**src/rtl/ras_circ.sv**
```systemverilog
`default_nettype none
// =============================================================================
// ras_circ - circular return-address stack with overwrite-on-overflow and
//            pointer/occupancy checkpoint restore.               Rev 1.0
// =============================================================================
module ras_circ #(
   parameter int XLEN  = 32,
   parameter int DEPTH = 16,
   parameter int PTR_W = $clog2(DEPTH)
) (
   input  logic             clk,
   input  logic             reset,
   input  logic             push,
   input  logic             pop,
   input  logic [XLEN-1:0]  push_addr,
   input  logic             restore,
   input  logic [PTR_W-1:0] restore_tos,
   input  logic [PTR_W:0]   restore_cnt,
   output logic [XLEN-1:0]  top_addr,
   output logic             top_valid,
   output logic [PTR_W-1:0] ckpt_tos,
   output logic [PTR_W:0]   ckpt_cnt,
   output logic             overflow,
   output logic             underflow
);

   localparam logic [PTR_W:0] C_FULL_CNT = (PTR_W+1)'(DEPTH);

   logic [XLEN-1:0]  mem_q [DEPTH];
   logic [PTR_W-1:0] tos_q, tos_d;
   logic [PTR_W:0]   cnt_q, cnt_d;
   logic             overflow_q, overflow_d;
   logic             underflow_q, underflow_d;

   logic             nonempty;
   logic [PTR_W-1:0] tos_m1;
   logic             wr_en;
   logic [PTR_W-1:0] wr_idx;

   assign nonempty = (cnt_q != '0);
   assign tos_m1   = tos_q - PTR_W'(1);

   always_comb begin
      tos_d       = tos_q;
      cnt_d       = cnt_q;
      overflow_d  = 1'b0;
      underflow_d = 1'b0;
      wr_en       = 1'b0;
      wr_idx      = tos_q;
      if (restore) begin
         tos_d = restore_tos;
         cnt_d = (restore_cnt > C_FULL_CNT) ? C_FULL_CNT : restore_cnt;
      end else if (push && pop && nonempty) begin
         wr_en  = 1'b1;
         wr_idx = tos_m1;
      end else if (push) begin
         // An empty-stack push+pop falls through here as a plain push.
         wr_en = 1'b1;
         tos_d = tos_q + PTR_W'(1);
         if (cnt_q < C_FULL_CNT) begin
            cnt_d = cnt_q + (PTR_W+1)'(1);
         end else begin
            overflow_d = 1'b1;
         end
      end else if (pop) begin
         if (nonempty) begin
            tos_d = tos_m1;
            cnt_d = cnt_q - (PTR_W+1)'(1);
         end else begin
            underflow_d = 1'b1;
         end
      end
   end

   always_ff @(posedge clk) begin
      if (reset) begin
         tos_q       <= '0;
         cnt_q       <= '0;
         overflow_q  <= 1'b0;
         underflow_q <= 1'b0;
      end else begin
         tos_q       <= tos_d;
         cnt_q       <= cnt_d;
         overflow_q  <= overflow_d;
         underflow_q <= underflow_d;
      end
   end

   // Storage is deliberately left out of reset; only the pointers matter.
   always_ff @(posedge clk) begin
      if (!reset && wr_en) begin
         mem_q[wr_idx] <= push_addr;
      end
   end

   assign top_addr  = nonempty ? mem_q[tos_m1] : '0;
   assign top_valid = nonempty;
   assign ckpt_tos  = tos_q;
   assign ckpt_cnt  = cnt_q;
   assign overflow  = overflow_q;
   assign underflow = underflow_q;

endmodule
`default_nettype wire

```
**config.mk**
```make
export PLATFORM = ihp-sg13g2
export DESIGN_NAME = ras_circ
export DESIGN_NICKNAME = d
export VERILOG_FILES = /design/src/rtl/ras_circ.sv
export SDC_FILE = /design/constraint.sdc
export NUM_CORES = 1
export LEC_CHECK = 0
export BUFFER_PORTS_ARGS = -buffer_cell sg13g2_buf_4
export CAP_MARGIN = 40
export CORE_ASPECT_RATIO = 1.4
export CORE_MARGIN = 17
export CORE_UTILIZATION = 45
export CTS_BUF_LIST = sg13g2_buf_4 sg13g2_buf_8
export DETAILED_ROUTE_END_ITERATION = 7
export PLACE_DENSITY = 0.6
export SLEW_MARGIN = 20
export SYNTH_ARGS = -nofsm -noshare
export SYNTH_HDL_FRONTEND = slang
export SYNTH_SLANG_ARGS = --single-unit
export TNS_END_PERCENT = 20
```
**constraint.sdc**
```tcl
create_clock -name clk -period 3.64 [get_ports clk]
set_clock_uncertainty 0.2 [all_clocks]
set_input_delay 0.728 -clock clk [delete_from_list [all_inputs] [get_ports clk]]
set_output_delay 0.728 -clock clk [all_outputs]
set_load 0.02 [all_outputs]
```
==> results, run 1 <==
- The pre-antenna-repair detailed-routing pass consisted of 4 iterations.
- The final number of max-transition violations is 0.
- The combinational family with the most area after synthesis is multiplexers.
- The total CTS buffers is 83.
- The final worst slack is 306 ps.
- The post-detailed-route count of antenna-violating nets is 0.
- The flow ran to the end, but the final reports show violations.
- The maximum resistive drop on vdd is 4.52 mV.
- The floorplan die height is 412 um.
- The transition at the pin with the smallest max-transition slack is 692 ps.
- The count of mapped cells out of synthesis is 1,787.
- The clock transition at the registers of the reported paths is 40 ps.
- The simple-gate portion of the synthesized area is 4.21%.
- STA puts the critical path data required time at 2710 ps.
- Across every metal layer, demand over resource in global routing totals 9.43%.
- The register bit count reported by yosys is 523.
- The synthesized-area fraction occupied by ao, oa, aoi and oai cells is 3.72%.
- The maximum buffer depth of the clock tree is 3.
- Setup repair after global routing left no endpoint under its margin.
- Averaged over all synthesized cells, the footprint is 25.7 um^2.
- The number of max-fanout violations in the final report is 1.
- The overall power is 15.7 mW.
- The number of antenna diodes in the final layout is 0.
- At the later pin of the worst-skew pair, clock insertion delay measures 370 ps.
- After clock tree synthesis, the setup repair step added 0 buffers.
- The final setup violation count is 0.
- After detailed routing, the number of remaining DRC violations is 0.
- The placed wire-length estimate is 66,800 um.
- The number of vias after detailed routing is 15,600.
- The signal on the critical path passes through nor3_2 > xnor2_1 > buf_1 > mux2_1 > nor2_1 > a221oi_1 > buf_4.
- At the worst endpoint, the arrival time is 2410 ps.
- In this run the count of I/O pins placed on the die edge is 90.
- The upper clock frequency limit is 300 MHz.
- The critical-path cell with the highest stage delay is sg13g2_xnor2_1.
- The relative area change from synthesis to final layout is 14.6%.
- The total of cells resized after clock tree synthesis is 0.
- The CTS tree is done.
- The aggregate routed wire length is 90,600 um.
- Of all cell types, the one taking the most synthesized area is sg13g2_dfrbpq_1.
- The net total in the final layout is 2,567.
- The multiplexer share of the synthesized area is 30.1%.
- The floorplan step defined a die boundary enclosing 0.125 mm^2.
- The worst hold path belongs to the class reg -> reg.
- At the end of routability-driven placement, the weighted congestion stood at 0.474.
- Clock tree synthesis found a total of 523 sinks.
- For this run, the number of Yosys warnings is 1.
- The critical path class is reg -> out.
- The smallest clock period supported by the final layout is computed as 3330 ps.
- The post-detailed-route wirelength per cell is 35.7 um.
- The detailed router's first-iteration violation count is 797.
- The tool flagged a number of max-cap violations equal to 0.
- The longest individual stage delay on the worst path is 610 ps.
- Measured against its own limit, the worst slew margin works out to 72.4%.
- The first-pass GRT wire length is 135,000 um.
- In this run the power density over the cells is 299 mW/mm^2.
- The starting density of the core is 45.5%.
- The die extent in x is 304 um.
- The synthesized netlist devotes 0.221% of its cell area to XOR and XNOR gates.
- Detailed routing placed a total of 38,800 um of wire on Metal3.
- The number of port buffers is 89.
- The number of distinct library cells after synthesis is 33.
- The pre-CTS setup slack is 627 ps.
- The number of hold-slack violations in the final timing report is 0.
- Summed over all layers, the global routing overflow is 0.
- The number of global-route vias before repair was 16,900.
- The cell area that synthesis handed to floorplanning was 0.0459 mm^2.
- For this design the static power due to leakage is 3330 nW.
- The worst path uses 91.6% of the clock period.
- The floorplan has 99 rows.
- The clock tree synthesis step divided the H-tree into 4 levels.
- The pin count of the biggest net entering global routing is 17.
- The total negative slack is 0 ps.
- In this run the top signal layer used is Metal5.
- STA classifies the critical path startpoint as a flop.
- The initial antenna violation count was 0.
- The endpoint type of the worst setup path is an output port.
- After detailed routing, the number of vias per cell comes to 6.15.
- Of the synthesized area, sequential elements account for 55.8%.
- CTS placed an instance of sg13g2_buf_8 at the clock tree root.
- The floorplan step defined a core boundary enclosing 0.101 mm^2.
- The number of well-tap cells placed is 0.
- Of the cells placed in the final design, the portion with a size suffix greater than 1 is 8.37%.
- The number of buffers and inverters on the critical path is 2.
- In this run, post-CTS hold repair placed 0 buffers.
- By area the synthesized netlist is led by sg13g2_dfrbpq_1 56%, sg13g2_mux2_1 22%, sg13g2_mux4_1 8.4%.
- The wire length on Metal4 is 1800 um.
- The share of the synthesized area in the top cell type is 55.8%.
- In this run the worst path has a maximum fanout of 8.
- The final reports fail on max-fanout violations.
- Among cell families on the critical path, the largest total delay comes from XOR/XNOR gates.
- The detailed-routing wirelength on Metal2 is 49,900 um.
-- final timing paths --
kind | to | startpoint | slack [ps] | cells past startpoint
worst max-delay path | top_addr[11] | ckpt_tos[1]$_SDFFE_PP0P_ | 310 | 7
worst min-delay path | mem_q[2][16]$_DFFE_PP_ | mem_q[2][16]$_DFFE_PP_ | 120 | 1
worst max register to register | mem_q[10][30]$_DFFE_PP_ | ckpt_cnt[1]$_SDFFE_PP0P_ | 920 | 7
worst min register to register | mem_q[2][16]$_DFFE_PP_ | mem_q[2][16]$_DFFE_PP_ | 120 | 1
-- per-layer routing --
| metal | vias to the layer above | GRT usage [%] |
|---|---|---|
| Metal3 | 252 | 14.7 |
| Metal2 | 7320 | 23.8 |
| Metal4 | 6 | 0.122 |
| Metal5 | - | 0 |
| Metal1 | 7996 | - |
-- per-stage QoR --
step	std cells	hold WS, ps	utilization, %	area (um^2)
detailed placement	2436	109	49.9	50300
finish	2534	115	52.2	52600
floorplan	2309	96.6	-	49700
global route	2534	125	52.2	52600
global placement	2436	107	49.9	50300
CTS	2534	118	52.2	52600
-- cells in the final DEF, fill, tap and decap left out, types with 21 or more instances in the layout --
master,synthesis,routed
sg13g2_nand2_1,28,28
sg13g2_a21oi_1,44,44
sg13g2_nor2_1,46,46
sg13g2_nand2b_1,21,21
sg13g2_and2_1,35,35
sg13g2_tiehi,1,523
sg13g2_buf_4,26,95
sg13g2_buf_8,45,97
sg13g2_dfrbpq_1,523,523
sg13g2_mux4_1,101,101
sg13g2_o21ai_1,41,41
sg13g2_mux2_1,548,548
sg13g2_buf_1,98,233
sg13g2_a221oi_1,42,42
-- synthesized netlist by cell type --
master and n:
sg13g2_a21o_1 11, sg13g2_xor2_1 2, sg13g2_or2_1 5, sg13g2_and4_1 6, sg13g2_mux4_1 101, sg13g2_buf_4 26
sg13g2_mux2_2 1, sg13g2_a21oi_1 44, sg13g2_and3_1 1, sg13g2_buf_8 45, sg13g2_nor2_1 46, sg13g2_nor3_1 5
sg13g2_nand3_1 18, sg13g2_buf_2 49, sg13g2_o21ai_1 41, sg13g2_nand2b_1 21, sg13g2_mux2_1 548, sg13g2_tiehi 1
sg13g2_buf_1 98, sg13g2_inv_1 20, sg13g2_nor4_1 5, sg13g2_dfrbpq_1 523, sg13g2_a22oi_1 17, sg13g2_or3_1 1
sg13g2_a221oi_1 42, sg13g2_xnor2_1 5, sg13g2_and2_1 35, sg13g2_nand3b_1 4, sg13g2_nor2b_1 16, sg13g2_nand4_1 14
sg13g2_or4_1 7, sg13g2_nor3_2 1, sg13g2_nand2_1 28
-- registers in the layout (all words and copies together) (netlist names) --
name,flops
underflow,1
ckpt_cnt,5
mem_q,512
ckpt_tos,4
overflow,1
-- cell type report --
| type | count | area (um^2) |
|---|---|---|
| inverter | 20 | 109 |
| fill | 5304 | 48200 |
| timing repair buffer | 345 | 3220 |
| clock inverter | 1 | 10.9 |
| multi-input combinational | 1025 | 17600 |
| clock buffer | 97 | 2290 |
| sequential | 523 | 25600 |
| tie | 523 | 3800 |
-- cells by family after synthesis --
group | count (synthesis)
and+or+nand+nor | 213
AOI/OAI and AO/OA | 155
other | 1
xor gates and xnor gates | 7
buffers and inverters | 238
muxes | 650
DFF | 523
-- power breakdown --
part	internal [mW]	switching (mW)
clock	1.96	1.50
combinational	1.38	0.997
sequential	9.46	0.416
total	12.8	2.91
(Power assumes the default switching activity.)
==> run 2: changes to the inputs <==
--- a/config.mk
+++ b/config.mk
@@ -5,6 +5,7 @@
 export SDC_FILE = /design/constraint.sdc
 export NUM_CORES = 1
 export LEC_CHECK = 0
+export ABC_AREA = 1
 export BUFFER_PORTS_ARGS = -buffer_cell sg13g2_buf_4
 export CAP_MARGIN = 40
 export CORE_ASPECT_RATIO = 1.4
@@ -12,7 +13,6 @@
 export CORE_UTILIZATION = 45
 export CTS_BUF_LIST = sg13g2_buf_4 sg13g2_buf_8
 export DETAILED_ROUTE_END_ITERATION = 7
-export PLACE_DENSITY = 0.6
 export SLEW_MARGIN = 20
 export SYNTH_ARGS = -nofsm -noshare
 export SYNTH_HDL_FRONTEND = slang
==> results, run 2 <==
- The run finished, with violations left.
- The final reports fail on max-fanout violations.
- For the final routed database, the setup TNS stands at 0 ps.
- Data arrives at the worst endpoint at 2450 ps.
- At the worst endpoint, the required time is 2710 ps.
- For this run, the detailed router's first-pass iteration total came to 5.
- The average footprint of a synthesized cell is 15.5 um^2.
- The register with the most flip-flops in the layout has 512 of them.
- Of all nets on the critical path, the largest fanout is 8.
- TritonCTS built the clock tree.
- The last weighted congestion value of the routability-driven placer is 0.475.
- The first-pass GRT wire length is 188,000 um.
- By area the synthesized netlist is led by sg13g2_dfrbpq_1 50%, sg13g2_nand2_1 17%, sg13g2_nand3_1 10%.
- Measured on the finished design, the core utilization comes to 50.0%.
- The post-detailed-route count of antenna-violating nets is 0.
- The total of cells resized after clock tree synthesis is 0.
- The final layout contains 4,147 nets.
- The total area of sequential cells is 0.0256 mm^2.
- The number of global-route vias before repair is 24,400.
- The final number of max-transition violations was 0.
- In this run the vertical extent of the chip is 433 um.
- The combined area of the multi-input logic cells is 0.0197 mm^2.
- For this floorplan the total number of well-tap instances is 0.
- The filler cells instantiated in the layout total 6,747.
- Of all cell types, the one taking the most synthesized area is sg13g2_dfrbpq_1.
- The share of synthesized area in the top cell type comes to 50.0%.
- The clock passes through at most 3 buffers.
- After synthesis, the most frequently instantiated cells are 1,196 x sg13g2_nand2_1, 592 x sg13g2_nand3_1, 523 x sg13g2_dfrbpq_1, 148 x sg13g2_a22oi_1, 148 x sg13g2_buf_8.
- Setup repair after global routing left no endpoint under its margin.
- Across every metal layer, demand over resource in global routing totals 11.9%.
- The endpoint type of the worst setup path is an output port.
- After detailed routing, the wire length on Metal2 is 63,900 um.
- The Metal3 wire length is 57,700 um.
- The wire length on Metal4 is 6470 um.
- The count of boundary I/O pins is 90.
- The leftover overflow at the end of global routing is 0.
- The number of clock buffers added by TritonCTS is 83.
- The clock latency of the later-clocked register in the worst-skew pair is 370 ps.
- The register bit count reported by yosys is 523.
- The die is 319 um wide.
- The worst setup path is of the reg -> out kind.
- Setup violations remaining at the end of the flow were counted as 0.
- The starting density of the core is 45.4%.
- The library cell used most frequently in the layout, excluding fill and tap cells, is sg13g2_nand2_1.
- Post-CTS timing repair inserted 0 buffers for setup.
- The slack of the worst reg-to-reg path is 550 ps.
- The max-cap check violation count is 0.
- The number of buffers inserted for hold repair after clock tree synthesis is 0.
- For this run, the number of Yosys warnings is 1.
- The floorplan has 105 rows.
- The placed wire-length estimate is 96,100 um.
- The region available for standard cell placement spans 0.113 mm^2.
- Cells with a size suffix above 1 make up 5.93% of the layout.
- The initial antenna violation count came to 0.
- The depth of the worst register-to-register path is 14.
- The startpoint class of the critical path is a flop.
- Based on the critical path, the design can be clocked at up to 296 MHz.
- The relative slew slack is 81.8%.
- The number of max-fanout violations in the final report was 1.
- The library cells used most frequently in the layout, excluding fill and tap cells, are 1,196 x sg13g2_nand2_1, 592 x sg13g2_nand3_1, 523 x sg13g2_dfrbpq_1, 523 x sg13g2_tiehi, 443 x sg13g2_buf_1.
- The number of hold-slack violations in the final timing report is 0.
- The mapped netlist covers 0.0513 mm^2.
- The tree is rooted in a sg13g2_buf_8.
- The aggregate routed wire length is 128,000 um.
- The class of the tightest hold or removal check is reg -> reg.
- The area enclosed by the die boundary is 0.138 mm^2.
- The pin count of the biggest net entering global routing is 17.
- The worst path uses 92.7% of the clock period.
- Counting every sink on the clock net gives 523.
- Dividing the detail-routed wire length by the instance count gives 31.1 um.
- The most common cell in the synthesized netlist is sg13g2_nand2_1.
- The repair_antennas step left the layout with diodes totalling 0.
- The count of mapped cells out of synthesis is 3,308.
- The static leakage power is 3740 nW.
- The worst hold path passes through 2 cells.
- For this design the ratio of total power to cell area is 295 mW/mm^2.
- The number of distinct library cells after synthesis is 30.
- In the routed layout, each cell is associated on average with a via count of 6.02.
- For this run, design rule violations remaining after detail routing come to 0.
- The number of port buffers is 89.
- The register with the most flip-flops in the final layout is mem_q.
- The relative area change from synthesis to final layout is 10.1%.
- The sequential area share after synthesis is 50.0%.
- CTS built an H-tree with a depth of 4.
- The detailed router's first-iteration violation count is 1,699.
- The transition at the pin with the smallest max-transition slack is 457 ps.
- Summing over every cut layer, the via total after detailed routing is 24,800.
- Clock-pin slew was measured on the worst setup and hold paths at 30 ps.
- The clock period could shrink to 3370 ps.
- The maximum resistive drop on vdd is 10.6 mV.
- The primary flip-flop cell chosen by synthesis mapping is sg13g2_dfrbpq_1.
==> run 2: layout make-up <==
| class | count | share of cell area, % |
|---|---|---|
| clock buffer | 97 | 4.05 |
| clock inverter | 2 | 0.0289 |
| inverter | 55 | 0.601 |
| multi-input combinational | 2370 | 35.0 |
| sequential | 523 | 45.4 |
| tie | 523 | 6.72 |
| timing repair buffer | 545 | 8.24 |
==> run 2: critical path, cell delays in order, from the launching register on <==
cell,delay [ps]
sg13g2_dfrbpq_1,180
sg13g2_buf_1,160
sg13g2_nor2_2,210
sg13g2_buf_1,270
sg13g2_buf_1,260
sg13g2_buf_1,250
sg13g2_a22oi_1,120
sg13g2_o21ai_1,70
sg13g2_a21oi_1,90
sg13g2_o21ai_1,60
sg13g2_nand2_1,70
sg13g2_nor2_1,160
sg13g2_buf_4,170
==> run 2: logic make-up (layout without fill, tap and decap cells) <==
kind of cell,Yosys count,count (layout),synth area share [%]
AND/OR/NAND/NOR,1975,1975,30.8
XOR/XNOR,4,4,0.113
flip-flops,523,523,50.0
other,1,523,0.0142
buffers and inverters,414,699,11.5
AO/OA/AOI/OAI,391,391,7.61
==> run 2: final timing paths <==
check	end	from
max reg2reg	mem_q[14][30]$_DFFE_PP_	ckpt_tos[1]$_SDFFE_PP0P_
min reg2reg	mem_q[9][8]$_DFFE_PP_	mem_q[9][8]$_DFFE_PP_
min	mem_q[9][8]$_DFFE_PP_	mem_q[9][8]$_DFFE_PP_
max	top_addr[20]	ckpt_tos[1]$_SDFFE_PP0P_
==> run 2: per-layer routing <==
| metal | global-route usage (%) | share of wire [%] | vias to the layer above |
|---|---|---|---|
| Metal3 | 19.4 | 45 | 838 |
| Metal2 | 28.9 | 50 | 11500 |
| Metal4 | 0.198 | 5.1 | 10 |
| Metal5 | 0 | 0.047 | - |
| Metal1 | - | - | 12400 |
==> run 2: metrics by stage <==
stage / instance area, um^2 / power, mW / std cells / hold slack [ps] / setup WS [ps]
floorplan: 55100 / 12.2 / 3830 / 62.5 / 1390
global placement: 54100 / 13.1 / 4014 / 73.9 / 623
detailed placement: 54200 / 13.2 / 4016 / 77.1 / 433
CTS: 56500 / 16.6 / 4115 / 87.0 / 234
global route: 56500 / 17.3 / 4115 / 97.2 / 13.6
finish: 56500 / 16.6 / 4115 / 85.3 / 266
==> run 2: where the power goes <==
group / internal, mW / switching, mW
sequential: 9.67 / 0.467
clock: 1.96 / 1.56
combinational: 1.07 / 1.92
total: 12.7 / 3.94
==> run 3: changes to the inputs <==
--- a/config.mk
+++ b/config.mk
@@ -10,9 +10,10 @@
 export CAP_MARGIN = 40
 export CORE_ASPECT_RATIO = 1.4
 export CORE_MARGIN = 17
-export CORE_UTILIZATION = 45
+export CORE_UTILIZATION = 40
 export CTS_BUF_LIST = sg13g2_buf_4 sg13g2_buf_8
 export DETAILED_ROUTE_END_ITERATION = 7
+export RECOVER_POWER = 25
 export SLEW_MARGIN = 20
 export SYNTH_ARGS = -nofsm -noshare
 export SYNTH_HDL_FRONTEND = slang
==> results, run 3 (synthesized netlist as in run 2, its figures left out) <==
- The flow ran to the end, but the final reports show violations.
- The final reports fail on max-fanout violations.
- The fill cell total of the finished layout is 7,905.
- Data on the critical path is required at its endpoint by 2710 ps.
- The number of well-tap cells placed is 0.
- The total instance count after detailed placement is 4,028.
- The register containing the most flip-flops in the final layout is mem_q.
- The DRC violations left is 0.
- The peak fanout along the critical path is 8.
- The longest individual stage delay on the worst path is 240 ps.
- Together, buffers and inverters on the worst path number 5.
- Setup repair after global routing left no endpoint under its margin.
- The maximum buffer depth of the clock tree is 3.
- The worst pin sits at a relative slew slack of 77.2%.
- The number of hold-slack violations in the final timing report is 0.
- Summed over all failing endpoints, the final setup total negative slack is 0 ps.
- In this run the static leakage power is 4580 nW.
- The slowest stage of the critical path belongs to the cell sg13g2_nor2_2.
- The CTS tree is done.
- The H-tree generated during clock tree synthesis spans 4 levels.
- The register with the most flip-flops in the layout has 512 of them.
- The clock latency of the later-clocked register in the worst-skew pair is 370 ps.
- STA puts the critical path data arrival time at 2420 ps.
- The buffer type at the clock tree root is sg13g2_buf_8.
- For this design the ratio of total power to cell area is 295 mW/mm^2.
- The upper clock frequency limit is 298 MHz.
- The maximum resistive drop on vdd is 14.6 mV.
- The class of the tightest hold or removal check is reg -> reg.
- The critical path class is reg -> out.
- The worst setup path is launched from a flop.
- The detailed router's first-iteration violation count is 1,723.
- The floorplan step defined a die boundary enclosing 0.154 mm^2.
- The initial antenna violation count is 0.
- The count of boundary I/O pins is 90.
- The final critical path takes up 92.1% of the cycle.
- The clock transition at the registers of the reported paths is 30 ps.
- The number of max-fanout violations in the final report was 1.
- The floorplan die height is 458 um.
- The number of non-filler instances in the completed layout is 4,128.
- The global-route usage over all layers is 10.6%.
- The number of vias per cell after detailed routing is 6.01.
- The number of buffers inserted to repair setup after CTS is 0.
- The aggregate routed wire length is 127,000 um.
- The final number of max-transition violations is 0.
- Entering global routing, the biggest net connects 17 pins.
- The number of antenna diodes in the final layout is 0.
- The starting density of the core is 40.5%.
- Buffers inserted to repair hold after CTS numbered 0.
- In the layout the commonest cells are 1,211 x sg13g2_nand2_1, 592 x sg13g2_nand3_1, 523 x sg13g2_dfrbpq_1, 523 x sg13g2_tiehi, 461 x sg13g2_buf_1.
- The critical path goes through nor2_2 > nand2_2 > buf_1 > nand2_2 > buf_2 > buf_1 > buf_1 > a21oi_1 > a21oi_1 > o21ai_1 > a21oi_1 > buf_4.
- The congestion estimate from routability-driven global placement came to 0.474.
- Detailed placement ended at an HPWL of 96,200 um.
- For this run the aggregate overflow at the end of global routing stands at 0.
- Max-cap violations in this run came to 0.
- The design draws 16.6 mW.
- At the pin with the least slew margin, the transition time is 571 ps.
- The most common library cell in the layout ignoring fill and taps is sg13g2_nand2_1.
- The cell type group with the largest total delay on the critical path is buffers and inverters.
- The number of global-route vias before repair was 24,700.
- The share of layout cells above drive strength 1 is 5.18%.
- Dividing the detail-routed wire length by the instance count gives 30.8 um.
- After floorplanning, the core was divided into 111 placement rows.
- The die is 337 um wide.
- The first detailed-routing pass took 5 iterations.
- Compared with the post-synthesis result, the final layout area differs by 9.93%.
- The clock sink count is 523.
- The worst path in the final design needs a cycle of 3350 ps, including I/O delays and setup.
- The post-detailed-route count of antenna-violating nets is 0.
- Prior to clock tree synthesis, the placed netlist has a worst setup slack of 509 ps.
- Setup slack on the critical path of the routed design comes to 287 ps.
- The number of clock buffers added by TritonCTS is 83.
- During placement, the flow inserted port buffers numbering 89.
- The first-pass GRT wire length is 188,000 um.
- The number of gates resized after CTS was 0.
- The core region is 0.127 mm^2.
- The routed layout has 24,800 vias.
- The worst setup path is captured at an output port.
- Setup violations remaining at the end of the flow were counted as 0.
- The net total in the final layout is 4,159.
## run 3: cell types whose count changed in the layout (fill, tap and decap cells not counted), sizes merged
| cell | change |
|---|---|
| buf | +13 |
## run 3: worst min-delay path, stage by stage, from the launching register on
cell	delay, ps
sg13g2_dfrbpq_1	180
sg13g2_nand2_1	40
sg13g2_nand2_1	40
## run 3: power by group
| group | internal, mW | total, mW | switching, mW |
|---|---|---|---|
| combinational | 1.07 | 2.96 | 1.89 |
| sequential | 9.67 | 10.1 | 0.465 |
| clock | 1.98 | 3.54 | 1.56 |
## run 3: final timing paths
check	start	endpoint	slack (ps)	cells past startpoint
setup reg to reg	ckpt_cnt[4]$_SDFFE_PP0P_	mem_q[14][8]$_DFFE_PP_	450	12
setup / recovery	ckpt_tos[0]$_SDFFE_PP0P_	top_addr[29]	290	12
hold reg to reg	mem_q[0][31]$_DFFE_PP_	mem_q[0][31]$_DFFE_PP_	80	2
hold / removal	mem_q[0][31]$_DFFE_PP_	mem_q[0][31]$_DFFE_PP_	80	2
## run 3: final cells by class
type / instances / area, um^2 / area share, %
Clock buffer: 98 / 2310 / 4.10
Inverter: 55 / 339 / 0.602
Multi-Input combinational cell: 2370 / 19700 / 34.9
Sequential cell: 523 / 25600 / 45.4
Clock inverter: 2 / 10.9 / 0.0193
Tie cell: 523 / 3800 / 6.73
Timing Repair Buffer: 557 / 4650 / 8.25
## run 3: per-stage QoR
stage	cell area (um^2)	util, %	hold slack, ps
floorplan	55100	-	62.5
global placement	54300	42.8	74.6
detailed placement	54300	42.8	76.2
CTS	56600	44.7	85.9
global route	56400	44.5	95.2
finish	56400	44.5	85.0
## run 3: routing by layer
metal	global-route usage [%]	routed length [um]
Metal4	0.0569	5830
Metal3	17.5	57800
Metal5	0.0423	288
Metal2	25.5	63100
